==> config.mk <==
export PLATFORM = ihp-sg13g2
export DESIGN_NAME = cook_controller
export DESIGN_NICKNAME = d
export VERILOG_FILES = /design/src/rtl/cook_controller_pkg.sv /design/src/rtl/cook_controller_edge_detect.sv /design/src/rtl/cook_controller.sv
export SDC_FILE = /design/constraint.sdc
export NUM_CORES = 1
export LEC_CHECK = 0
export ABC_AREA = 1
export BUFFER_PORTS_ARGS = -buffer_cell sg13g2_buf_2
export CORE_AREA = 20 20 83 86
export CTS_CLUSTER_DIAMETER = 120
export DETAILED_ROUTE_END_ITERATION = 10
export DIE_AREA = 0 0 103 106
export PLACE_DENSITY = 0.44
export SETUP_SLACK_MARGIN = 0.02
export SYNTH_ARGS = -nofsm -noshare
export SYNTH_HDL_FRONTEND = slang
export SYNTH_SLANG_ARGS = --single-unit
export TNS_END_PERCENT = 50
==> constraint.sdc <==
create_clock -name clk -period 1.35 [get_ports clk]
set_input_delay 0.405 -clock clk [delete_from_list [all_inputs] [get_ports clk]]
set_output_delay 0.405 -clock clk [all_outputs]
set_load 0.05 [all_outputs]
==> src/rtl/cook_controller_pkg.sv <==
// Shared definitions for the cook controller: state encodings and the beep default.
// The display logic imports the same state encodings.
package cook_controller_pkg;

    typedef enum logic [2:0] {
        ST_IDLE    = 3'd0,
        ST_SETTING = 3'd1,
        ST_COOKING = 3'd2,
        ST_PAUSED  = 3'd3,
        ST_DONE    = 3'd4
    } cook_state_e;

    localparam int BEEP_SECONDS_DEFAULT = 3;

    // The tick counter must be at least one bit wide, even for a zero-length beep
    function automatic int cnt_width(input int n);
        return (n < 1) ? 1 : $clog2(n + 1);
    endfunction

endpackage

==> src/rtl/cook_controller_edge_detect.sv <==
// Single-cycle pulse on a rising (RISE=1) or falling (RISE=0) edge of sig.
// RESET_VAL seeds the history so a level held through reset does not fire.
module edge_detect #(
    parameter logic RISE      = 1'b1,
    parameter logic RESET_VAL = 1'b0
) (
    input  logic clk,
    input  logic clear,
    input  logic sig,
    output logic pulse
);

    logic prev;

    always_ff @(posedge clk) begin
        if (clear)
            prev <= RESET_VAL;
        else
            prev <= sig;
    end

    assign pulse = RISE ? (sig & ~prev) : (~sig & prev);

endmodule

==> src/rtl/cook_controller.sv <==
// Microwave cook controller FSM with registered Moore outputs.
// Define COOK_DONE_BEEP_EN to hold the completion beep for BEEP_SECONDS 1 Hz ticks.
module cook_controller
    import cook_controller_pkg::*;
#(
    parameter int BEEP_SECONDS = BEEP_SECONDS_DEFAULT
) (
    input  logic       clk,
    input  logic       clear,
    input  logic       startn,
    input  logic       stopn,
    input  logic       door_closed,
    input  logic       loadn,
    input  logic       pgt_1Hz,
    input  logic       timer_zero,
    output logic       enablen,
    output logic       timer_clear,
    output logic       mag_on,
    output logic       beep,
    output logic [2:0] state
);

    logic start_pulse, stop_pulse, tick;
    logic start_ev, stop_ev;
    logic beep_done;
    cook_state_e cur, nxt;

    // Keys are active-low, so a press is a falling edge; history starts "pressed"
    edge_detect #(.RISE(1'b0), .RESET_VAL(1'b0)) u_start (
        .clk(clk), .clear(clear), .sig(startn), .pulse(start_pulse)
    );
    edge_detect #(.RISE(1'b0), .RESET_VAL(1'b0)) u_stop (
        .clk(clk), .clear(clear), .sig(stopn), .pulse(stop_pulse)
    );
    edge_detect #(.RISE(1'b1), .RESET_VAL(1'b1)) u_tick (
        .clk(clk), .clear(clear), .sig(pgt_1Hz), .pulse(tick)
    );

    assign stop_ev  = stop_pulse;
    assign start_ev = start_pulse & ~stop_pulse;
    assign state    = cur;

`ifdef COOK_DONE_BEEP_EN
    localparam int CW = cnt_width(BEEP_SECONDS);
    localparam logic [CW:0] BEEP_MAX = (CW + 1)'(BEEP_SECONDS);

    logic [CW-1:0] tick_cnt;
    logic [CW:0]   cnt_after;

    // Count including this cycle's tick, so the exit lands on the final tick
    assign cnt_after = {1'b0, tick_cnt} + {{CW{1'b0}}, tick};
    assign beep_done = (cnt_after >= BEEP_MAX);
`else
    logic unused_tick;
    assign unused_tick = tick;
    assign beep_done   = 1'b1;
    assign beep        = 1'b0;
`endif

    always_comb begin
        nxt = cur;
        case (cur)
            ST_IDLE:    if (!loadn) nxt = ST_SETTING;
            ST_SETTING,
            ST_PAUSED: begin
                if (stop_ev)
                    nxt = ST_IDLE;
                else if (start_ev && door_closed && !timer_zero)
                    nxt = ST_COOKING;
            end
            ST_COOKING: begin
                if (timer_zero)
                    nxt = ST_DONE;
                else if (!door_closed || stop_ev)
                    nxt = ST_PAUSED;
            end
            ST_DONE:    if (stop_ev || beep_done) nxt = ST_IDLE;
            default:    nxt = ST_IDLE;
        endcase
    end

    // Outputs are decoded from the next state so they change on the same edge as state
    always_ff @(posedge clk) begin
        if (clear) begin
            cur         <= ST_IDLE;
            enablen     <= 1'b1;
            mag_on      <= 1'b0;
            timer_clear <= 1'b0;
`ifdef COOK_DONE_BEEP_EN
            beep        <= 1'b0;
            tick_cnt    <= '0;
`endif
        end else begin
            cur         <= nxt;
            enablen     <= (nxt != ST_COOKING);
            mag_on      <= (nxt == ST_COOKING);
            timer_clear <= (cur != ST_IDLE) && (nxt == ST_IDLE);
`ifdef COOK_DONE_BEEP_EN
            beep        <= (nxt == ST_DONE);
            if (nxt == ST_DONE && cur != ST_DONE)
                tick_cnt <= '0;
            else if (cur == ST_DONE && tick && ({1'b0, tick_cnt} < BEEP_MAX))
                tick_cnt <= tick_cnt + 1'b1;
`endif
        end
    end

endmodule

==> reports/qor.txt, run 1 <==
status: complete, no violations
Critical Path Start Type: flip-flop
Clock Skew: 0.000266 ns
Syn Area/Cell: 15.1 sq um
worst-path maximum fanout: 4
HP Start: state[1]$_SDFF_PP0_
main combinational cell family by area after synthesis: simple AND/OR/NAND/NOR gates
crit path cell chain: buf_2
ANT nets after route: 0
max-fanout violation count: 0
WHS Path Cells: 2
First-pass DRT Iterations: 2
DRT iter0 DRCs: 17
register area share after synthesis: 52.9%
Metal3 wire length: 599 um
Pleak: 178 nW
Crit. End Element: primary output
cts bufs inserted: 3
Overall Global Routing Usage: 1.94%
RSZ-0062 raised after global routing: false
Slew HR: 94.6%
vias in the first global route: 368
I/O Buffers: 12
H-tree level count: 1
critical path class: flip-flop to primary output
family with the most delay on the worst path: flip-flops
GPL Wtd Cong: 0.488
Die W: 103 um
Sequential Area: 392 sq um
final hold violations: 0
hpwl dp: 1100 um
Overflow after GRT: 0
DR WL/cell: 18.1 um
die footprint: 10,900 sq um
Reg2Reg Launch Point: state[0]$_SDFF_PP0_
ant diodes: 0
Worst-Margin Slew: 0.134 ns
# Post-CTS Setup Buffers: 0
worst setup path start: state[1]$_SDFF_PP0_
Post-Syn Instances: 49
Core Box Area: 3770 sq um
post-synthesis mux area share: 0%
Largest stage delay, worst path: 0.21 ns
final worst path period share: 68.6%
Yosys cell types: 18
Syn-to-layout area delta: 24.3%
pwr dens: 508 nW/um^2
Vias per Instance: 4.44
Ys Warns: 1
CP arrival: 0.52 ns
die height: 106 um
r2r setup slk: 0.56 ns
Row Count: 16
clock buffer depth: 2
Synth Register Bits: 8
Compound-Gate Fraction of Synth Area: 1.96%
Worst-path clk slew: 0.05 ns
Resized cells post-CTS: 0
footprint of the multi-input gates: 263 sq um
Slowest-stage cell, CP: dfrbpq_1
initial antenna violation count: 0
post-synthesis xor/xnor area fraction: 0%
WP buf/inv: 1
CTS root buf: buf_2
Fillers: 280
largest net degree at the start of global routing: 6
WP depth: 1
clock latency at the later pin of the worst-skew pair: 0.15 ns
final WL: 1270 um
number of max-cap violations: 0
TritonCTS clock tree: done
FF-to-FF path depth: 5
Metal2 WL: 668 um
CTS Hold Bufs: 0
Slew Viols, Final: 0
RR Endpoint: mag_on$_SDFF_PP0_
fin crit period: 0.927 ns
number of clock sinks: 8
n_taps: 0
DRC Markers: 0
CP Data Required Time: 0.95 ns
Nets: 80
Peak VDD IR: 1590 uV
first-pass GRT wire length: 2070 um
sink of the worst hold path: state[2]$_SDFF_PP0_
highest clock rate: 1.08 GHz
Setup-failing EPs final: 0
Tightest Hold Check Type: flip-flop to flip-flop
# IOs: 15
Simple-Gate Fraction of Synth Area: 33.6%
fraction of layout cells with a size suffix above 1: 35.7%
DR WL Metal4: 0 um
Initial Util: 19.6%
synthesized area: 740 sq um
vias post-DR: 311
Layout Utilization: 24.4%
setup tns final: 0 ns
synth_stat cells, drive strengths merged:
cell type | instances | area, sq um
dfrbpq | 8 | 392
buf | 1 | 7.26
nand3 | 4 | 36.3
a21oi | 1 | 14.5
tielo | 1 | 7.26
tiehi | 1 | 7.26
nand2 | 7 | 61.7
nor4 | 1 | 10.9
nor3 | 3 | 41.7
inv | 10 | 63.5
nand2b | 2 | 18.1
nor2b | 2 | 18.1
nor2 | 8 | 61.7
flip-flops by register name (all words and copies together) (netlist names):
register / flops
state: 3
enablen: 1
mag_on: 1
timer_clear: 1
u_start.prev: 1
u_stop.prev: 1
worst max path at each step:
| stage | end | slack, ns |
|---|---|---|
| after floorplan | mag_on$_SDFF_PP0_ | 0.44 |
| after global placement | mag_on$_SDFF_PP0_ | 0.28 |
| after detailed placement | mag_on$_SDFF_PP0_ | 0.28 |
| after CTS | state[1] | 0.40 |
| after global routing | mag_on$_SDFF_PP0_ | 0.33 |
| final | state[1] | 0.42 |
metrics by stage:
stage | area, sq um | hold WS, ns | worst slack (ns) | std cells | total power, mW
finish | 920 | 0.334 | 0.423 | 70 | 0.467
global route | 920 | 0.369 | 0.326 | 70 | 0.486
CTS | 920 | 0.345 | 0.405 | 70 | 0.473
detailed placement | 893 | 0.331 | 0.280 | 67 | 0.380
global placement | 893 | 0.319 | 0.279 | 67 | 0.380
floorplan | 791 | 0.441 | 0.435 | 56 | 0.364
layout by cell type, fill, tap and decap left out:
master / n
nand3_1: 4
nor4_1: 1
nor3_2: 2
nand2_1: 4
buf_2: 15
tiehi: 8
nor2b_1: 2
nor3_1: 1
nor2_1: 7
a21oi_2: 1
dfrbpq_1: 8
nand2_2: 3
inv_1: 7
nor2_2: 1
tielo: 1
nand2b_1: 2
inv_4: 1
inv_2: 2
logic make-up after synthesis:
logic type	Yosys count
AO/OA/AOI/OAI	1
flip-flops	8
AND/OR/NAND/NOR	27
buffers and inverters	11
other	2
routing by layer:
metal / GRT usage (%) / vias to the layer above / part of all wire, %
Metal5: 0 / - / 0
Metal4: 0 / 0 / 0
Metal3: 3.09 / 0 / 47
Metal2: 4.92 / 126 / 53
Metal1: - / 185 / -
where the power goes:
group          switching, mW  total, mW  internal, mW
combinational         0.0312     0.0489        0.0177
clock                 0.0481     0.0921        0.0438
sequential           0.00283      0.326         0.324
cell type report:
| class | instances | share of cell area [%] |
|---|---|---|
| clock buffers | 3 | 2.96 |
| inverters | 10 | 6.90 |
| multi-input cells | 28 | 28.6 |
| flip-flops and latches | 8 | 42.6 |
| tie cells | 9 | 7.10 |
| repair buffers | 12 | 11.8 |
Note: power is estimated with default switching activity, not from simulation.
==> run 2, diff against run 1 <==
--- a/config.mk
+++ b/config.mk
@@ -5,13 +5,13 @@
 export SDC_FILE = /design/constraint.sdc
 export NUM_CORES = 1
 export LEC_CHECK = 0
-export ABC_AREA = 1
+export ABC_AREA = 0
 export BUFFER_PORTS_ARGS = -buffer_cell sg13g2_buf_2
 export CORE_AREA = 20 20 83 86
 export CTS_CLUSTER_DIAMETER = 120
 export DETAILED_ROUTE_END_ITERATION = 10
 export DIE_AREA = 0 0 103 106
-export PLACE_DENSITY = 0.44
+export PLACE_DENSITY = 0.42
 export SETUP_SLACK_MARGIN = 0.02
 export SYNTH_ARGS = -nofsm -noshare
 export SYNTH_HDL_FRONTEND = slang
==> constraint.sdc (replaced) <==
create_clock -name clk -period 0.8 [get_ports clk]
set_input_delay 0.24 -clock clk [delete_from_list [all_inputs] [get_ports clk]]
set_output_delay 0.24 -clock clk [all_outputs]
set_load 0.05 [all_outputs]
==> reports/qor.txt, run 2 <==
status: finished with violations
failing checks: setup timing
Critical Path Start Type: input pin
WP buf/inv: 2 (+1)
setup ws final: -0.0567 ns (-0.480 ns)
crit path cell chain: buf_2 -> nor2_1 -> nand4_1 -> a221oi_1 -> buf_1 -> nor2_1
TritonCTS clock tree: done
H-tree level count: 1 (unchanged)
most common cell in the netlist: dfrbpq_1
Tightest Hold Check Type: input pin to flip-flop
Worst-Margin Slew: 0.214 ns (+0.0792 ns)
RR Endpoint: state[0]$_SDFF_PP0_
fin crit period: 0.857 ns
Syn-to-layout area delta: 49.9%
Largest stage delay, worst path: 0.24 ns (+0.03 ns)
Slowest-stage cell, CP: a221oi_1
HP Start: stopn
largest net degree at the start of global routing: 6 (unchanged)
Peak VDD IR: 4740 uV (+200%)
clock latency at the later pin of the worst-skew pair: 0.15 ns (about the same)
max reg flops: 3 (unchanged)
Slew Viols, Final: 0 (unchanged)
initial antenna violation count: 0 (unchanged)
Vias per Instance: 4.51 (+1.5%)
critical path class: input pin to flip-flop
pwr dens: 871 nW/um^2 (+71%)
I/O Buffers: 12 (unchanged)
DRT iter0 DRCs: 10 (-7)
Fillers: 276 (-1.4%)
Syn Area/Cell: 18.9 sq um (+25%)
Crit. End Element: flip-flop
most common cell after layout, fill and taps aside: buf_2
Setup-failing EPs final: 4 (+4)
most frequent cells after synthesis: dfrbpq_1, nor2_1, nand2_1, nor2b_1
Crit path top cell by count: nor2_1
n_taps: 0 (unchanged)
fraction of layout cells with a size suffix above 1: 35.4% (-0.33 points)
first-pass GRT wire length: 1930 um (-6.6%)
Post-Syn Instances: 33 (-33%)
final WL: 1240 um (-1.9%)
die footprint: 10,900 sq um (unchanged)
r2r setup slk: -0.05 ns (-0.61 ns)
Die W: 103 um (unchanged)
leading area contributor after synthesis: dfrbpq_1
# IOs: 15 (unchanged)
Overall Global Routing Usage: 1.80% (-0.13 points)
Row Count: 16 (unchanged)
worst-path maximum fanout: 3 (-1)
Metal3 wire length: 698 um (+17%)
synthesized area: 622 sq um (-16%)
worst slack, placed: -0.222 ns (-0.501 ns)
WHS Path Cells: 2 (unchanged)
most frequent cells in the layout: buf_2, buf_1, tiehi
register area share after synthesis: 63.0% (+10 points)
vias post-DR: 293 (-5.8%)
ant diodes: 0 (unchanged)
final worst path period share: 107%
sink of the worst hold path: u_stop.prev$_SDFF_PP0_
DR WL Metal4: 0 um (unchanged)
RSZ-0062 raised after global routing: true
Metal2 WL: 545 um (-18%)
Overflow after GRT: 0 (unchanged)
vias in the first global route: 328 (-11%)
CP Data Required Time: 0.84 ns (-0.11 ns)
DR WL/cell: 19.1 um (+5.7%)
die height: 106 um (unchanged)
Nets: 74 (-7.5%)
DRC Markers: 0 (unchanged)
Reg2Reg Launch Point: u_stop.prev$_SDFF_PP0_
ANT nets after route: 0 (unchanged)
First-pass DRT Iterations: 2 (unchanged)
top cell type's share of synthesized area: 63.0% (+10 points)
largest cells by area after synthesis: dfrbpq_1, a221oi_1, nor2_1, nor2b_1, nand2_1
hpwl dp: 1030 um (-6.8%)
final hold violations: 0 (unchanged)
setup tns final: -0.150 ns (-0.150 ns)
Ys Warns: 1 (unchanged)
GPL Wtd Cong: 0.493 (+0.90%)
number of clock sinks: 8 (unchanged)
max-fanout violation count: 0 (unchanged)
CP arrival: 0.90 ns (+0.38 ns)
highest clock rate: 1.17 GHz
Synth Register Bits: 8 (unchanged)
top layer in use: Metal3
Initial Util: 16.5% (-3.1 points)
Worst-path clk slew: 0.05 ns (about the same)
Clock Skew: 0.00323 ns (+0.00296 ns)
Slew HR: 91.5% (-3.2 points)
FF-to-FF path depth: 5 (unchanged)
Core Box Area: 3770 sq um (unchanged)
Yosys cell types: 16 (-2)
cts bufs inserted: 3 (unchanged)
Synth Flop Type: dfrbpq_1
clock buffer depth: 2 (unchanged)
family with the most delay on the worst path: simple AND/OR/NAND/NOR gates
CTS root buf: buf_2
number of max-cap violations: 0 (unchanged)
Pleak: 180 nW (+0.86%)
==> run 2: cell types whose count changed in the layout (fill, tap and decap cells not counted), sizes merged, moves of 2 or more <==
cell,change
nor2,-4
a221oi,+2
nor3,-2
inv,-9
buf,+11
nand3,-3
and2,+2
nand2,-4
==> run 2: final cells by class <==
cell class	count	area [sq um]	area share, %
clock buffer	4	34.5	3.70
inverter	1	5.44	0.584
multi-input combinational	21	210	22.6
sequential	8	397	42.6
tie	9	65.3	7.00
timing repair buffer	22	220	23.5
==> run 2: stage by stage <==
step / instance area (sq um) / power (mW) / hold slack (ns) / cells / util, %
floorplan: 682 / 0.601 / 0.293 / 40 / -
global placement: 835 / 0.632 / 0.296 / 58 / 22.1
detailed placement: 835 / 0.632 / 0.299 / 58 / 22.1
CTS: 927 / 0.823 / 0.228 / 65 / 24.6
global route: 933 / 0.846 / 0.218 / 65 / 24.7
finish: 933 / 0.813 / 0.236 / 65 / 24.7
==> run 2: kinds of logic after synthesis <==
family                 after synthesis  synth area share [%]
AND/OR/NAND/NOR                     19                  28.0
other                                2                  2.33
AO/OA/AOI/OAI                        2                  4.66
flip-flops                           8                  63.0
buffers and inverters                2                  2.04
==> run 2: power breakdown <==
part	internal, mW	total, mW	switching [mW]
Clock	0.0882	0.178	0.0895
Sequential	0.546	0.551	0.00434
Combinational	0.0394	0.0840	0.0447
Total	0.674	0.813	0.138
==> run 2: worst max-delay path by stage <==
stage / end / startpoint / slack, ns / depth (start not counted)
3_5_place_dp: mag_on$_SDFF_PP0_ / timer_zero / -0.22 / 5
5_1_grt: mag_on$_SDFF_PP0_ / u_stop.prev$_SDFF_PP0_ / -0.13 / 4
3_3_place_gp: mag_on$_SDFF_PP0_ / timer_zero / -0.21 / 5
2_1_floorplan: mag_on$_SDFF_PP0_ / stopn / -0.05 / 4
4_1_cts: state[0]$_SDFF_PP0_ / u_stop.prev$_SDFF_PP0_ / -0.05 / 5
6_report: state[0]$_SDFF_PP0_ / timer_zero / -0.06 / 6
==> run 2: per-layer routing <==
layer,vias to the layer above,track usage (%)
Metal1,174,-
Metal2,119,3.26
Metal3,0,3.82
Metal4,0,0
Metal5,-,0
==> run 2: repair_timing <==
item	in CTS	in global routing
hold buffers	0	0
pin swaps	4	2
setup buffers	3	0
resized for setup	7	1
endpoints found under the setup margin	6	7
==> run 3, diff against run 2 <==
--- a/config.mk
+++ b/config.mk
@@ -13,6 +13,7 @@
 export DIE_AREA = 0 0 103 106
 export PLACE_DENSITY = 0.42
 export SETUP_SLACK_MARGIN = 0.02
+export SKIP_LAST_GASP = 1
 export SYNTH_ARGS = -nofsm -noshare
 export SYNTH_HDL_FRONTEND = slang
 export SYNTH_SLANG_ARGS = --single-unit
==> reports/qor.txt, run 3 (synthesis gave the netlist of run 2 again) <==
initial antenna violation count: 0 (unchanged)
placed standard-cell area: 835 sq um (unchanged)
Clock power frac: 21.9% (about the same)
RSZ-0062 raised after global routing: true
Slew Viols, Final: 0 (unchanged)
CTS Hold Bufs: 0 (unchanged)
Finished Cell Area: 911 sq um (-2.3%)
vias post-DR: 292 (-0.34%)
Slowest-stage cell, CP: a221oi_1
GPL Wtd Cong: 0.493 (unchanged)
clock latency at the later pin of the worst-skew pair: 0.15 ns (about the same)
fraction of layout cells with a size suffix above 1: 33.8% (-1.5 points)
CP Data Required Time: 0.84 ns (about the same)
Worst-path clk slew: 0.05 ns (about the same)
fin crit period: 0.856 ns (-0.000471 ns)
first-pass GRT wire length: 1930 um (unchanged)
setup tns final: -0.181 ns (-0.0311 ns)
WHS Path Cells: 2 (unchanged)
failing checks: setup timing
max-fanout violation count: 0 (unchanged)
Overflow after GRT: 0 (unchanged)
most frequent cells in the layout: buf_2, buf_1, tiehi
Tightest Hold Check Type: input pin to flip-flop
Tot Pwr: 0.813 mW (about the same)
Critical Path Start Type: input pin
TritonCTS clock tree: done
Peak VDD IR: 4740 uV (about the same)
H-tree level count: 1 (unchanged)
# IOs: 15 (unchanged)
critical path class: input pin to flip-flop
clock buffer depth: 2 (unchanged)
Setup-failing EPs final: 5 (+1)
DR WL Metal4: 0 um (unchanged)
RR Endpoint: state[0]$_SDFF_PP0_
Syn-to-layout area delta: 46.4%
DRC Markers: 0 (unchanged)
final hold violations: 0 (unchanged)
n_taps: 0 (unchanged)
Die W: 103 um (unchanged)
Layout Utilization: 24.1% (-0.58 points)
setup ws final: -0.0562 ns (+0.000471 ns)
Metal2 WL: 546 um (+0.18%)
Net Switching: 0.139 mW (+0.30%)
Switching Share: 17.1% (+0.045 points)
Metal3 wire length: 696 um (-0.29%)
most common cell after layout, fill and taps aside: buf_2
Initial Util: 16.5% (unchanged)
family with the most delay on the worst path: simple AND/OR/NAND/NOR gates
Worst-Margin Slew: 0.214 ns (unchanged)
Largest stage delay, worst path: 0.24 ns (about the same)
die footprint: 10,900 sq um (unchanged)
Min Hold Slack: 0.235 ns (-0.000452 ns)
final WL: 1240 um (-0.16%)
I/O Buffers: 12 (unchanged)
max reg flops: 3 (unchanged)
vias in the first global route: 330 (+0.61%)
pwr dens: 892 nW/um^2 (+2.4%)
final worst path period share: 107% (about the same)
highest clock rate: 1.17 GHz (about the same)
worst setup path start: timer_zero
hpwl dp: 1030 um (unchanged)
worst-path maximum fanout: 3 (unchanged)
number of max-cap violations: 0 (unchanged)
Clock Skew: 0.00358 ns (+0.000346 ns)
combinational share of power: 10.3% (about the same)
sequential fraction of design power: 67.7% (about the same)
Row Count: 16 (unchanged)
Crit path top cell by count: nor2_1
status: finished with violations
WP buf/inv: 2 (unchanged)
r2r setup slk: -0.05 ns (about the same)
Vias per Instance: 4.49 (-0.34%)
HP Start: stopn
ANT nets after route: 0 (unchanged)
FF-to-FF path depth: 5 (unchanged)
First-pass DRT Iterations: 2 (unchanged)
Int Pwr: 0.674 mW (about the same)
CP arrival: 0.90 ns (about the same)
cts bufs inserted: 3 (unchanged)
crit path cell chain: buf_2 -> nor2_1 -> nand4_1 -> a221oi_1 -> buf_1 -> nor2_1
DR WL/cell: 19.1 um (-0.16%)
Critical Path End: state[0]$_SDFF_PP0_
Reg2Reg Launch Point: u_stop.prev$_SDFF_PP0_
Slew HR: 91.5% (unchanged)
WP depth: 6 (unchanged)
ant diodes: 0 (unchanged)
Crit. End Element: flip-flop
DRT iter0 DRCs: 8 (-2)
Core Box Area: 3770 sq um (unchanged)
Pleak: 180 nW (+0.40%)
number of clock sinks: 8 (unchanged)
die height: 106 um (unchanged)
largest net degree at the start of global routing: 6 (unchanged)
Overall Global Routing Usage: 1.80% (unchanged)
CTS root buf: buf_2
Nets: 74 (unchanged)
==> run 3: changes by cell type in the layout (fill, tap and decap cells not counted) <==
cell   change
buf_1      +1
buf_2      +1
buf_4      -1
buf_8      -1
==> run 3: metrics by stage <==
stage	std cells	setup slack, ns
after floorplan	40	-0.0518
after global placement	58	-0.208
after detailed placement	58	-0.222
after CTS	65	-0.0534
after global routing	65	-0.129
final	65	-0.0562
==> run 3: worst register-to-register path: stages, from the launching register on <==
cell      delay [ns]
dfrbpq_1        0.18
nand2b_2        0.04
nand4_1         0.13
a221oi_1        0.24
buf_1           0.12
nor2_1          0.03
==> run 3: worst min-delay path by stage <==
| stage | endpoint | slack, ns |
|---|---|---|
| 6_report | u_stop.prev$_SDFF_PP0_ | 0.24 |
| 4_1_cts | u_stop.prev$_SDFF_PP0_ | 0.23 |
| 5_1_grt | u_start.prev$_SDFF_PP0_ | 0.22 |
| 3_5_place_dp | state[2]$_SDFF_PP0_ | 0.30 |
| 3_3_place_gp | state[2]$_SDFF_PP0_ | 0.30 |
| 2_1_floorplan | u_start.prev$_SDFF_PP0_ | 0.29 |
==> run 3: power by group through the flow <==
stage	registers (mW)	logic (mW)	clock network, mW
after floorplan	0.570	0.0309	0
after global placement	0.558	0.0745	0
after detailed placement	0.558	0.0743	0
after CTS	0.550	0.0848	0.188
after global routing	0.550	0.0912	0.204
final	0.551	0.0839	0.178
==> run 3: layout make-up <==
type / count / area [sq um]
clock buffer: 4 / 34.5
fill: 278 / 2860
inverter: 1 / 5.44
multi-input combinational: 21 / 210
sequential: 8 / 397
tie: 9 / 65.3
timing repair buffer: 22 / 198
==> run 3: timing repair <==
item	4_1_cts	5_1_grt
setup buffers	3	0
endpoints found under the setup margin	6	7
gates resized for setup	4	0
pin swaps	4	2
==> run 3: routing by layer <==
| layer | vias to the layer above | GRT usage [%] | share of wire (%) |
|---|---|---|---|
| Metal2 | 118 | 3.26 | 44 |
| Metal1 | 174 | - | - |
| Metal5 | - | 0 | 0 |
| Metal3 | 0 | 3.82 | 56 |
| Metal4 | 0 | 0 | 0 |
